File: config.mk
export PLATFORM = ihp-sg13g2
export DESIGN_NAME = hp_rd_dma
export DESIGN_NICKNAME = d
export VERILOG_FILES = /design/src/rtl/hp_rd_dma.sv
export SDC_FILE = /design/constraint.sdc
export NUM_CORES = 1
export LEC_CHECK = 0
export BUFFER_PORTS_ARGS = -buffer_cell sg13g2_buf_2
export CORE_MARGIN = 20
export CORE_UTILIZATION = 51
export CTS_CLUSTER_DIAMETER = 150
export DETAILED_ROUTE_END_ITERATION = 10
export GPL_TIMING_DRIVEN = 1
export PLACE_DENSITY = 0.95
export SKIP_CTS_REPAIR_TIMING = 1
export SLEW_MARGIN = 10
export SYNTH_ARGS = -nofsm -noshare
export SYNTH_HDL_FRONTEND = slang
export SYNTH_SLANG_ARGS = --single-unit
File: constraint.sdc
create_clock -name clk -period 5.01 [get_ports clk]
set_input_delay 0.2505 -clock clk [delete_from_list [all_inputs] [get_ports clk]]
set_output_delay 0.2505 -clock clk [all_outputs]
set_load 0.02 [all_outputs]
File: src/rtl/hp_rd_dma.sv
// Read-DMA engine: one command -> 4KiB-safe INCR bursts on the HP AR/R
// channel, with the returned data streamed out on an AXI-Stream master.
// Ports: clk/rst, cmd_* (command in), busy/done/err (status),
// hp_ar*/hp_r* (AXI4 read master), m_t* (stream master).
// Optional macro HP_RD_DMA_ERR_EN: sticky error flag from hp_rresp.
module hp_rd_dma #(
  parameter int HP_ADDR_WIDTH = 48,
  parameter int HP_DATA_WIDTH = 128,
  parameter int LEN_WIDTH     = 20,
  parameter int MAX_BURST     = 64
) (
  input  logic                     clk,
  input  logic                     rst,
  input  logic                     cmd_valid,
  output logic                     cmd_ready,
  input  logic [HP_ADDR_WIDTH-1:0] cmd_addr,
  input  logic [LEN_WIDTH-1:0]     cmd_len,
  output logic                     busy,
  output logic                     done,
  output logic                     err,
  output logic [HP_ADDR_WIDTH-1:0] hp_araddr,
  output logic [7:0]               hp_arlen,
  output logic [2:0]               hp_arsize,
  output logic [1:0]               hp_arburst,
  output logic                     hp_arvalid,
  input  logic                     hp_arready,
  input  logic [HP_DATA_WIDTH-1:0] hp_rdata,
  input  logic [1:0]               hp_rresp,
  input  logic                     hp_rlast,
  input  logic                     hp_rvalid,
  output logic                     hp_rready,
  output logic [HP_DATA_WIDTH-1:0] m_tdata,
  output logic                     m_tvalid,
  input  logic                     m_tready,
  output logic                     m_tlast
);

  typedef enum logic [1:0] {
    IDLE, AR, DATA, DONE
  } state_t;

  localparam logic [8:0] CAP = 9'(MAX_BURST);

  state_t                   state, state_nx;
  logic [HP_ADDR_WIDTH-1:0] addr;
  logic [LEN_WIDTH-1:0]     rem;
  logic [8:0]               room, lim, blen, arlen_w;
  logic                     accept, ar_fire, beat;

  // Beats left before the next 4KiB boundary.
  assign room = 9'd256 - {1'b0, addr[11:4]};
  assign lim  = (room < CAP) ? room : CAP;
  assign blen = (rem < LEN_WIDTH'(lim)) ? rem[8:0] : lim;
  assign arlen_w = blen - 9'd1;

  assign hp_araddr  = addr;
  assign hp_arlen   = arlen_w[7:0];
  assign hp_arsize  = 3'b100;
  assign hp_arburst = 2'b01;
  assign m_tdata    = hp_rdata;

  assign accept  = (state == IDLE) && cmd_valid;
  assign ar_fire = (state == AR) && hp_arready;
  assign beat    = (state == DATA) && hp_rvalid && m_tready;

  always_comb begin
    state_nx   = state;
    cmd_ready  = 1'b0;
    busy       = 1'b1;
    done       = 1'b0;
    hp_arvalid = 1'b0;
    hp_rready  = 1'b0;
    m_tvalid   = 1'b0;
    m_tlast    = 1'b0;
    unique case (state)
      IDLE: begin
        cmd_ready = 1'b1;
        busy      = 1'b0;
        if (cmd_valid)
          state_nx = (cmd_len == '0) ? DONE : AR;
      end
      AR: begin
        hp_arvalid = 1'b1;
        if (hp_arready) state_nx = DATA;
      end
      DATA: begin
        hp_rready = m_tready;
        m_tvalid  = hp_rvalid;
        m_tlast   = hp_rlast && (rem == '0);
        if (beat && hp_rlast)
          state_nx = (rem != '0) ? AR : DONE;
      end
      DONE: begin
        done     = 1'b1;
        state_nx = IDLE;
      end
      default: state_nx = IDLE;
    endcase
  end

  always_ff @(posedge clk) begin
    if (rst) begin
      state <= IDLE;
      addr  <= '0;
      rem   <= '0;
    end else begin
      state <= state_nx;
      if (accept) begin
        addr <= {cmd_addr[HP_ADDR_WIDTH-1:4], 4'b0};
        rem  <= cmd_len;
      end else if (ar_fire) begin
        addr <= addr + (HP_ADDR_WIDTH'(blen) << 4);
        rem  <= rem - LEN_WIDTH'(blen);
      end
    end
  end

  logic unused_addr;
  assign unused_addr = ^cmd_addr[3:0];

`ifdef HP_RD_DMA_ERR_EN
  logic err_flag;

  // Sticky across all bursts of a command; cleared on next accept.
  always_ff @(posedge clk) begin
    if (rst)
      err_flag <= 1'b0;
    else if (accept)
      err_flag <= 1'b0;
    else if (beat && (hp_rresp != 2'b00))
      err_flag <= 1'b1;
  end

  assign err = done && err_flag;
`else
  logic unused_resp;
  assign unused_resp = ^hp_rresp;
  assign err = 1'b0;
`endif

endmodule

**Word-level counts from Yosys, hierarchy flattened**

Index checks and enable logic that the tools add are counted.

- Register bits: 70
- Word-level logic and storage cells: 48

- Add/subtract/negate cells: 4
- $lt $le $gt $ge: 2
- Eq/ne operators: 6
- Multiplexer cells: 19
- Reductions and logical operators: 13

Operators with widths:

| cell | count |
|---|---|
| 48-bit two-way mux | 2 |
| 48-bit by 13-bit adder with 48-bit output | 1 |
| 20-bit logical NOT | 2 |
| 20-bit two-way mux | 2 |
| 20-bit by 9-bit less-than comparator with 1-bit output | 1 |
| 20-bit nonzero test | 1 |
| 20-bit by 9-bit subtractor with 20-bit output | 1 |
| 9-bit two-way mux | 2 |
| 2-bit two-way mux | 5 |
| 9-bit by 7-bit less-than comparator with 1-bit output, second input constant | 1 |
| 9-bit by 8-bit subtractor with 9-bit output, first input constant | 1 |
| 2-bit one-hot mux with 4 select lines | 1 |
| 8-bit by 1-bit subtractor with 8-bit output, second input constant | 1 |
| 1-bit two-way mux | 7 |
| 1-bit logical AND | 6 |
| 2-bit == test, second input constant | 2 |
| 2-bit != test, second input constant | 2 |
| 3-bit AND reduction | 1 |
| 2-bit by 1-bit == test with 1-bit output, second input constant | 1 |
| 2-bit logical NOT | 1 |
| 2-bit by 1-bit != test with 1-bit output, second input constant | 1 |
| 2-bit nonzero test | 1 |
| 2-bit OR reduction | 1 |

**Longest topological paths before layout**

Gate-level depths: netlist of the first run.

- Depth after elaboration: 8
- Depth in mapped cells: 16
- Depth with buffers taken out: 11

**Worst setup path after synthesis of the first run**

OpenSTA, ideal clock, no wires.

- Path type: reg2out
- Start point: reg rem[9]
- End point: out m_tlast
- Data arrival time: 2328 ps
- Required time: 4760 ps
- Path slack: 2431 ps
- Stages on the path, launching flop included: 13
- Cells stage by stage: dfrbpq_1 > or4_1 > buf_2 > or4_1 > or3_1 > buf_2 > or3_1 > buf_2 > nor2_1 > buf_2 > mux2_1 > nor4_1 > and3_1

- Cells in the longest elaborated chain, start to end: 3

Ends and longest elaborated chain:

| what | RTL line | RTL |
|---|---|---|
| start: declaration | 46 | `logic [LEN_WIDTH-1:0] rem;` |
| start signal: assignment | 110 | `rem <= cmd_len;` |
| start signal: assignment | 113 | `rem <= rem - LEN_WIDTH'(blen);` |
| 20-bit logical NOT | 89 | `m_tlast = hp_rlast && (rem == '0);` |
| 1-bit logical AND | 89 |  |
| 1-bit two-way mux | 75 | `unique case (state)` |
| end: declaration | 35 | `output logic m_tlast` |

No other way between the ends.

==> impl_metrics.json, run 1 <==
{
  "power_leakage_nw": 571.1,
  "antenna_cells": 0,
  "die_w_um": 185.3,
  "clk_path_buf_depth": 2,
  "drv.max_cap_violation_count": 0,
  "cts_max_level": 4,
  "ioPinCount": 402,
  "layout_min_cycle_time_ns": 3.291,
  "rsz0062_at_grt": "false",
  "start_util": 0.5310,
  "synth_comb_area_leader": "simple AND/OR/NAND/NOR gates",
  "cp.arrival_ns": 3.04,
  "cts_made_buffers": 17,
  "cts_root_buf": "buf_8",
  "violations": "fanout limit",
  "wl_metal2_mm": 13.03,
  "final_common_cell": "buf_2",
  "ys_types": 35,
  "vias_per_cell": 6.480,
  "port-buffer-count": 129,
  "holdCritPathClass": "in -> reg",
  "clock_skew_ns": 0.009032,
  "tap_cells": 0,
  "synth-xor-area-share": 0.05664,
  "synth_compound_area_frac": 0.1809,
  "grt_first_pass_wirelength_mm": 41.04,
  "cts.clk_slew.worst_paths_ns": 0.03,
  "slew_headroom": 0.7860,
  "cts_tree": "done",
  "wl_per_cell_um": 27.93,
  "syn_inst": 880,
  "hpwl_mm": 21.97,
  "drv_fanout": 1,
  "drt-initial-drc-count": 492,
  "final-setup-viol-count": 0,
  "pre_cts_ws_ns": 2.026,
  "p_total_mw": 1.797,
  "tightestPinTransition_ns": 0.5367,
  "start_kind": "register",
  "maxSlewViolCount": 0,
  "drc": 0,
  "fin_setup_tns_ns": 0,
  "synth_area_per_cell_um2": 12.23,
  "yosysWarningCount": 1,
  "routed_wl_mm": 26.98,
  "dieArea_mm2": 0.03433,
  "worst_slack_ns": 1.719,
  "placeableCoreArea_mm2": 0.02027,
  "antenna_found_initial": 0,
  "dr.pass1.iters": 5,
  "crit_path_max_fanout": 8,
  "core.rowCount": 37,
  "crit_type": "reg -> out",
  "netlist_area_mm2": 0.01076,
  "crit_path_end_kind": "output port",
  "synth-seq-cells": 66,
  "grt_pass1_vias": 6034,
  "grt_max_degree": 17,
  "yosysSeqAreaShare": 0.3004,
  "synth.mux.area_fraction": 0.01686,
  "gp_congestion": 0.5750,
  "cp.required_ns": 4.76,
  "wl_metal4_mm": 2.264,
  "vias": 6260,
  "power_density_mw_per_mm2": 148.2,
  "dp_cells": 935,
  "fin_cells": 966,
  "reg2reg_slack_ns": 1.91,
  "fin_nets": 1159,
  "fmax_ghz": 0.3039,
  "syn2layout_area_growth_pct": 12.62,
  "peakVddDrop_uv": 1930,
  "yosys.area_share.simple": 0.2798,
  "hold_viol": 0,
  "cts.sinks": 66,
  "routed-wl-metal3_mm": 11.67,
  "drive_gt1_frac": 0.1625,
  "dieHeight_um": 185.3,
  "grtUsageTotal": 0.1048,
  "ant_nets": 0,
  "post-route-period-util": 0.6568,
  "gr-total-overflow": 0,
  "fin_util": 0.5980,
  "insertion_delay_ns": 0.29,
  "status": "finished, violations left",
  "mostFrequentLayoutCells": "buf_2, nor2_1, a21oi_1, tiehi, dfrbpq_1"
}
-- worst max-delay path, stage by stage (launching register included) --
cell      delay [ns]
dfrbpq_1        0.29
or4_1           0.23
buf_1           0.15
nand3_1         0.11
a221oi_1        0.47
or3_1           0.24
buf_1           0.20
nor2_1          0.17
a21oi_1         0.09
a21oi_1         0.10
nor4_1          0.40
and3_1          0.21
buf_2           0.10
-- cells by family after synthesis --
kind of cell / after synthesis
DFF: 66
other: 2
AOI/OAI and AO/OA: 193
xor gates and xnor gates: 42
buffers and inverters: 235
and+or+nand+nor: 332
muxes: 10
-- worst paths after layout --
| path | from | to | cells after the start |
|---|---|---|---|
| hold reg to reg | rem[15] | rem[15] | 2 |
| hold / removal | cmd_addr[43] | hp_araddr[43] | 3 |
| setup / recovery | hp_araddr[4] | m_tlast | 12 |
| setup reg to reg | hp_araddr[4] | hp_araddr[28] | 15 |
-- power by group --
group          internal, mW  total, mW  switching (mW)
Combinational         0.116      0.308           0.192
Sequential            0.768      0.802          0.0335
Clock                 0.485      0.687           0.202
Total                  1.37       1.80           0.427
-- cell usage after synthesis, drive strengths merged --
cell    instances  area [µm²]
a21o            7       88.91
a21oi          80       753.0
a221oi         18       261.3
a22oi          26       282.1
and2           30       272.2
and3            4       50.80
and4            4       58.06
buf           213        1646
dfrbpq         66        3233
inv            22       119.8
mux2           10       181.4
nand2          57       413.7
nand2b         11       99.79
nand3          20       181.4
nand3b          5       63.50
nand4          17       185.1
nor2           80       584.2
nor2b          16       145.2
nor3           41       393.7
nor4           27       315.7
o21ai          62       562.5
or2             6       54.43
or3             5       63.50
or4             9       130.6
tiehi           1       7.258
tielo           1       7.258
xnor2          29       420.9
xor2           13       188.7
-- registers in the layout, indices dropped and copies added (netlist names) --
signal     count
state          2
rem           20
hp_araddr     44
-- area by class of cell --
cell class / instances / area (µm²)
clock buffers: 17 / 749.3
clock inverters: 14 / 76.20
fillers: 1135 / 8150
inverters: 22 / 119.8
multi-input cells: 577 / 5752
flip-flops and latches: 66 / 3233
tie cells: 76 / 551.6
repair buffers: 194 / 1642
-- stage by stage --
step                      area [µm²]  hold WS, ns
after floorplan                11300       0.2809
after global placement         11300       0.3003
after detailed placement       11300       0.3154
after CTS                      12120       0.1164
after global routing           12120       0.1147
final                          12120       0.1323
-- layer usage --
| metal | part of all wire | track usage | up-vias |
|---|---|---|---|
| Metal5 | 0.00037 | 0 | - |
| Metal4 | 0.084 | 0.01453 | 4 |
| Metal3 | 0.43 | 0.1583 | 352 |
| Metal2 | 0.48 | 0.2597 | 2879 |
| Metal1 | - | - | 3025 |
No activity file was read; power rests on OpenSTA's default activity.
==> inputs of run 2 (changes only) <==
ABC_AREA = 1   (was not set)
CORE_UTILIZATION = 42   (was 51)
PLACE_DENSITY = 0.92   (was 0.95)
clock period = 2.64 ns   (was 5.01 ns; I/O delays follow)
==> impl_metrics.json, run 2 <==
{
  "crit_buf_inv": 4,
  "fin_nets": 1298,
  "gp_congestion": 0.5708,
  "ys.flop_type": "dfrbpq_1",
  "tap_cells": 0,
  "ys_top_cells_by_count": "buf_1, nand2_1, inv_1",
  "vias": 6383,
  "drt-initial-drc-count": 411,
  "drv.max_cap_violation_count": 0,
  "drive_gt1_frac": 0.2344,
  "slew_headroom": 0.8669,
  "pwr-share-seq": 0.331,
  "peakVddDrop_uv": 11720,
  "grt_first_pass_wirelength_mm": 40.21,
  "synth_top_area_frac": 0.3221,
  "netlist_area_mm2": 0.01004,
  "cts.sinks": 66,
  "status": "finished, violations left",
  "cpPeakStageDelay_ns": 0.19,
  "clock_skew_ns": 0.007384,
  "dieHeight_um": 194.6,
  "yosysMostFrequentCell": "buf_1",
  "num-fill-cells": 1332,
  "cts_made_buffers": 17,
  "worst_slack_ns": -0.4383,
  "antenna_found_initial": 0,
  "insertion_delay_ns": 0.30,
  "whs_ns": 0.03270,
  "grtUsageTotal": 0.09119,
  "synth_area_leaders": "dfrbpq_1, buf_1, nand2_1",
  "drv_fanout": 1,
  "crit_type": "reg -> reg",
  "largest_reg_flops": 44,
  "cp_top_family": "simple AND/OR/NAND/NOR gates",
  "crit_top_cell": "nand2_2",
  "holdCritPathClass": "in -> reg",
  "final-setup-viol-count": 34,
  "power_density_mw_per_mm2": 454.4,
  "clkPwrFrac": 0.221,
  "dr.pass1.iters": 5,
  "intPower_mw": 3.749,
  "wl_per_cell_um": 24.61,
  "ant_nets": 0,
  "tightestPinTransition_ns": 0.3337,
  "grt_max_degree": 17,
  "synth_area_per_cell_um2": 11.67,
  "vias_per_cell": 5.776,
  "swShare": 0.3602,
  "dieArea_mm2": 0.03787,
  "layout_min_cycle_time_ns": 3.078,
  "power_leakage_nw": 726.2,
  "cp_slowest_cell": "dfrbpq_2",
  "cp.required_ns": 2.78,
  "fin_setup_tns_ns": -10.10,
  "syn2layout_area_growth_pct": 28.45,
  "cts.clk_slew.worst_paths_ns": 0.03,
  "grt_pass1_vias": 6056,
  "hpwl_mm": 22.07,
  "start_kind": "register",
  "start_util": 0.4309,
  "rsz0062_at_grt": "true",
  "die_w_um": 194.6,
  "drc": 0,
  "antenna_cells": 0,
  "maxSlewViolCount": 0,
  "mostFrequentLayoutCells": "buf_1, buf_2, inv_1, nand2_1, a21oi_1",
  "cts_max_level": 4,
  "yosysSeqAreaShare": 0.3221,
  "gr-total-overflow": 0,
  "cts_tree": "done",
  "yosysWarningCount": 1,
  "cts_root_buf": "buf_8",
  "final_common_cell": "buf_1",
  "syn_inst": 860,
  "crit_path_max_fanout": 5,
  "crit_path_end_kind": "register",
  "seq_area_mm2": 0.003239,
  "cp.arrival_ns": 3.21,
  "routed_wl_mm": 27.19,
  "p_comb_frac": 0.447,
  "multiInputGateArea_mm2": 0.005137,
  "ioPinCount": 402,
  "core.rowCount": 40,
  "switching_power_mw": 2.111,
  "placeableCoreArea_mm2": 0.02330,
  "post-route-period-util": 1.166,
  "synth.largest_area_cell": "dfrbpq_1",
  "port-buffer-count": 129,
  "p_total_mw": 5.860,
  "clk_path_buf_depth": 2,
  "hold_viol": 0,
  "synth-seq-cells": 66,
  "violations": "fanout limit, setup timing",
  "fin_util": 0.5535,
  "fmax_ghz": 0.3249,
  "ys_types": 35
}
[run 2: area by class of cell]
type,instances,area share
flip-flops and latches,66,0.2512
tie cells,76,0.04277
multi-input cells,529,0.3983
clock inverters,14,0.005910
repair buffers,316,0.2056
clock buffers,17,0.05811
inverters,87,0.03813
[run 2: path summary, 6_finish.rpt]
check,from,to,slack [ns],cells past startpoint
setup / recovery,hp_araddr[5],hp_araddr[26],-0.44,27
hold / removal,rst,rem[16],0.03,2
setup reg to reg,hp_araddr[5],hp_araddr[26],-0.44,27
hold reg to reg,rem[18],rem[18],0.32,2
[run 2: worst reg2reg max path, stage by stage, from the launching register on]
cell      delay (ns)
dfrbpq_2        0.19
nor2_2          0.07
nand4_1         0.18
nand2_1         0.11
nor2b_2         0.15
nand2_2         0.08
nand3_1         0.06
nand2_2         0.06
nor2b_2         0.11
nand2_2         0.11
buf_8           0.09
o21ai_1         0.15
nand2_1         0.11
nand2_2         0.05
nand3_1         0.13
nand2_2         0.06
nand3_1         0.11
nand2_2         0.06
nand4_1         0.16
nor3_2          0.11
nand4_1         0.12
buf_4           0.12
buf_2           0.08
nor2_2          0.11
inv_2           0.05
nand2_1         0.03
nand3_1         0.08
a221oi_1        0.19
[run 2: kinds of logic after synthesis]
group	count (synthesis)	share of synthesized area
flops	66	0.3221
buf+inv	263	0.1842
xor+xnor	19	0.02748
simple gates	323	0.2764
other cells	2	0.001446
compound gates	187	0.1884
[run 2: routing by layer]
| layer | vias to the layer above | routed length (µm) | GRT usage | share of wire |
|---|---|---|---|---|
| Metal4 | 2 | 1630 | 0.005815 | 0.060 |
| Metal5 | - | 15 | 0 | 0.00055 |
| Metal2 | 2899 | 13710 | 0.2241 | 0.50 |
| Metal1 | 3185 | - | - | - |
| Metal3 | 297 | 11840 | 0.1444 | 0.44 |
[run 2: metrics by stage]
step | area (µm²) | instances | worst slack [ns]
2_1_floorplan | 10600 | 934 | -0.3733
3_3_place_gp | 11550 | 1044 | -0.2870
3_5_place_dp | 11550 | 1044 | -0.4542
4_1_cts | 12380 | 1075 | -0.4426
5_1_grt | 12890 | 1105 | -0.6592
6_report | 12890 | 1105 | -0.4383
[run 2: power groups by stage]
stage / combinational (mW) / sequential (mW) / clock (mW)
6_report: 2.62 / 1.94 / 1.30
5_1_grt: 2.86 / 1.97 / 1.36
4_1_cts: 2.29 / 1.94 / 1.32
3_5_place_dp: 2.28 / 1.95 / 0
3_3_place_gp: 2.21 / 1.93 / 0
2_1_floorplan: 1.48 / 2.01 / 0
==> inputs of run 3 (changes only) <==
ABC_AREA = not set   (was 1)
CORE_UTILIZATION = 43   (was 42)
==> impl_metrics.json, run 3 (synthesized netlist as in run 1, its figures left out) <==
{
  "status": "finished, violations left",
  "violations": "fanout limit",
  "start_util": 0.4398,
  "core.rowCount": 41,
  "hold_viol": 0,
  "timing.rr.start": "hp_araddr[4]",
  "placeableCoreArea_mm2": 0.02447,
  "hpwl_mm": 21.72,
  "cp.required_ns": 2.51,
  "drt-initial-drc-count": 515,
  "antenna_found_initial": 0,
  "power_leakage_nw": 823.0,
  "pwr-share-seq": 0.442,
  "dp_cells": 951,
  "cp.arrival_ns": 2.35,
  "drive_gt1_frac": 0.1731,
  "routed-wl-metal3_mm": 11.32,
  "drv_fanout": 1,
  "grt_max_degree": 17,
  "vias": 6337,
  "insertion_delay_ns": 0.30,
  "crit_path_end_kind": "output port",
  "power_density_mw_per_mm2": 278.8,
  "holdCritPathClass": "in -> reg",
  "grt_first_pass_wirelength_mm": 40.74,
  "clkPwrFrac": 0.381,
  "p_comb_frac": 0.177,
  "routed_wl_mm": 27.12,
  "tightestPinTransition_ns": 0.3271,
  "antenna_cells": 0,
  "post-route-period-util": 0.9411,
  "mostFrequentLayoutCells": "buf_2, nor2_1, buf_1, a21oi_1, tiehi",
  "port-buffer-count": 129,
  "placed_area_mm2": 0.01143,
  "wl_metal2_mm": 14.02,
  "drc": 0,
  "top_layer_used": "Metal5",
  "cts.sinks": 66,
  "cts_root_buf": "buf_8",
  "wl_per_cell_um": 27.45,
  "whs_ns": 0.01203,
  "grt_pass1_vias": 6029,
  "crit_path_max_fanout": 7,
  "fin_cells": 988,
  "peakVddDrop_uv": 3626,
  "startpoint": "rem[8]",
  "start_kind": "register",
  "tap_cells": 0,
  "wl_metal4_mm": 1.754,
  "layout_min_cycle_time_ns": 2.484,
  "gr-total-overflow": 0,
  "drv.max_cap_violation_count": 0,
  "swShare": 0.2402,
  "die_w_um": 198.2,
  "fin_area_mm2": 0.01234,
  "final_common_cell": "buf_2",
  "syn2layout_area_growth_pct": 14.65,
  "intPower_mw": 2.613,
  "reg2reg_slack_ns": 0.20,
  "maxSlewViolCount": 0,
  "ioPinCount": 402,
  "cts_made_buffers": 17,
  "fin_nets": 1181,
  "cts_max_level": 4,
  "dieArea_mm2": 0.03929,
  "hp-start": "cmd_addr[19]",
  "dr.pass1.iters": 5,
  "grtUsageTotal": 0.09038,
  "cts_tree": "done",
  "cts.clk_slew.worst_paths_ns": 0.03,
  "final-setup-viol-count": 0,
  "worst_slack_ns": 0.1555,
  "slew_headroom": 0.8696,
  "clk_path_buf_depth": 2,
  "largest_reg_flops": 44,
  "pre_cts_ws_ns": 0.1667,
  "crit_type": "reg -> out",
  "p_total_mw": 3.441,
  "switching_power_uw": 826.6,
  "vias_per_cell": 6.414,
  "fin_setup_tns_ns": 0,
  "gp_congestion": 0.5492,
  "clock_skew_ns": 0.009334,
  "fmax_ghz": 0.4025,
  "ant_nets": 0,
  "rsz0062_at_grt": "false",
  "fin_util": 0.5043,
  "dieHeight_um": 198.2
}
[run 3: changes by cell type in the layout (fill, tap and decap cells not counted), sizes merged, moves of 10 or more]
cell	before	now
a22oi	36	26
and2	2	30
buf	333	233
inv	101	36
mux2	0	10
nand2	124	57
nand3	48	20
nor3	18	41
nor4	6	27
o21ai	46	62
xnor2	12	29
[run 3: path summary, 6_finish.rpt]
kind	endpoint	cells after the start
worst min register to register	rem[15]	2
worst max register to register	hp_araddr[43]	13
worst max-delay path	m_tlast	9
worst min-delay path	hp_araddr[19]	3
[run 3: worst max-delay path, cell delays in order (launching register included)]
cell and delay [ns]:
dfrbpq_1 0.19, or4_1 0.30, or4_1 0.25, or3_1 0.25, or3_1 0.17, nor2_2 0.15
mux2_1 0.21, nor4_2 0.25, and3_1 0.18, buf_2 0.10
[run 3: final cells by class]
cell class,instances,area (µm²)
Clock inverter,14,76.20
Multi-Input combinational cell,577,5782
Clock buffer,17,749.3
Fill cell,1442,12130
Sequential cell,66,3233
Timing Repair Buffer,216,1829
Inverter,22,119.8
Tie cell,76,551.6
[run 3: power by group through the flow]
| stage | Combinational, mW | Sequential [mW] | Clock [mW] |
|---|---|---|---|
| final | 0.609 | 1.52 | 1.31 |
| after global routing | 0.667 | 1.53 | 1.37 |
| after CTS | 0.588 | 1.52 | 1.33 |
| after detailed placement | 0.583 | 1.53 | 0 |
| after global placement | 0.569 | 1.53 | 0 |
| after floorplan | 0.480 | 1.53 | 0 |
[run 3: layer usage]
layer	vias to the layer above	track usage
Metal4	6	0.007985
Metal5	-	0
Metal2	2930	0.2358
Metal1	3071	-
Metal3	330	0.1310
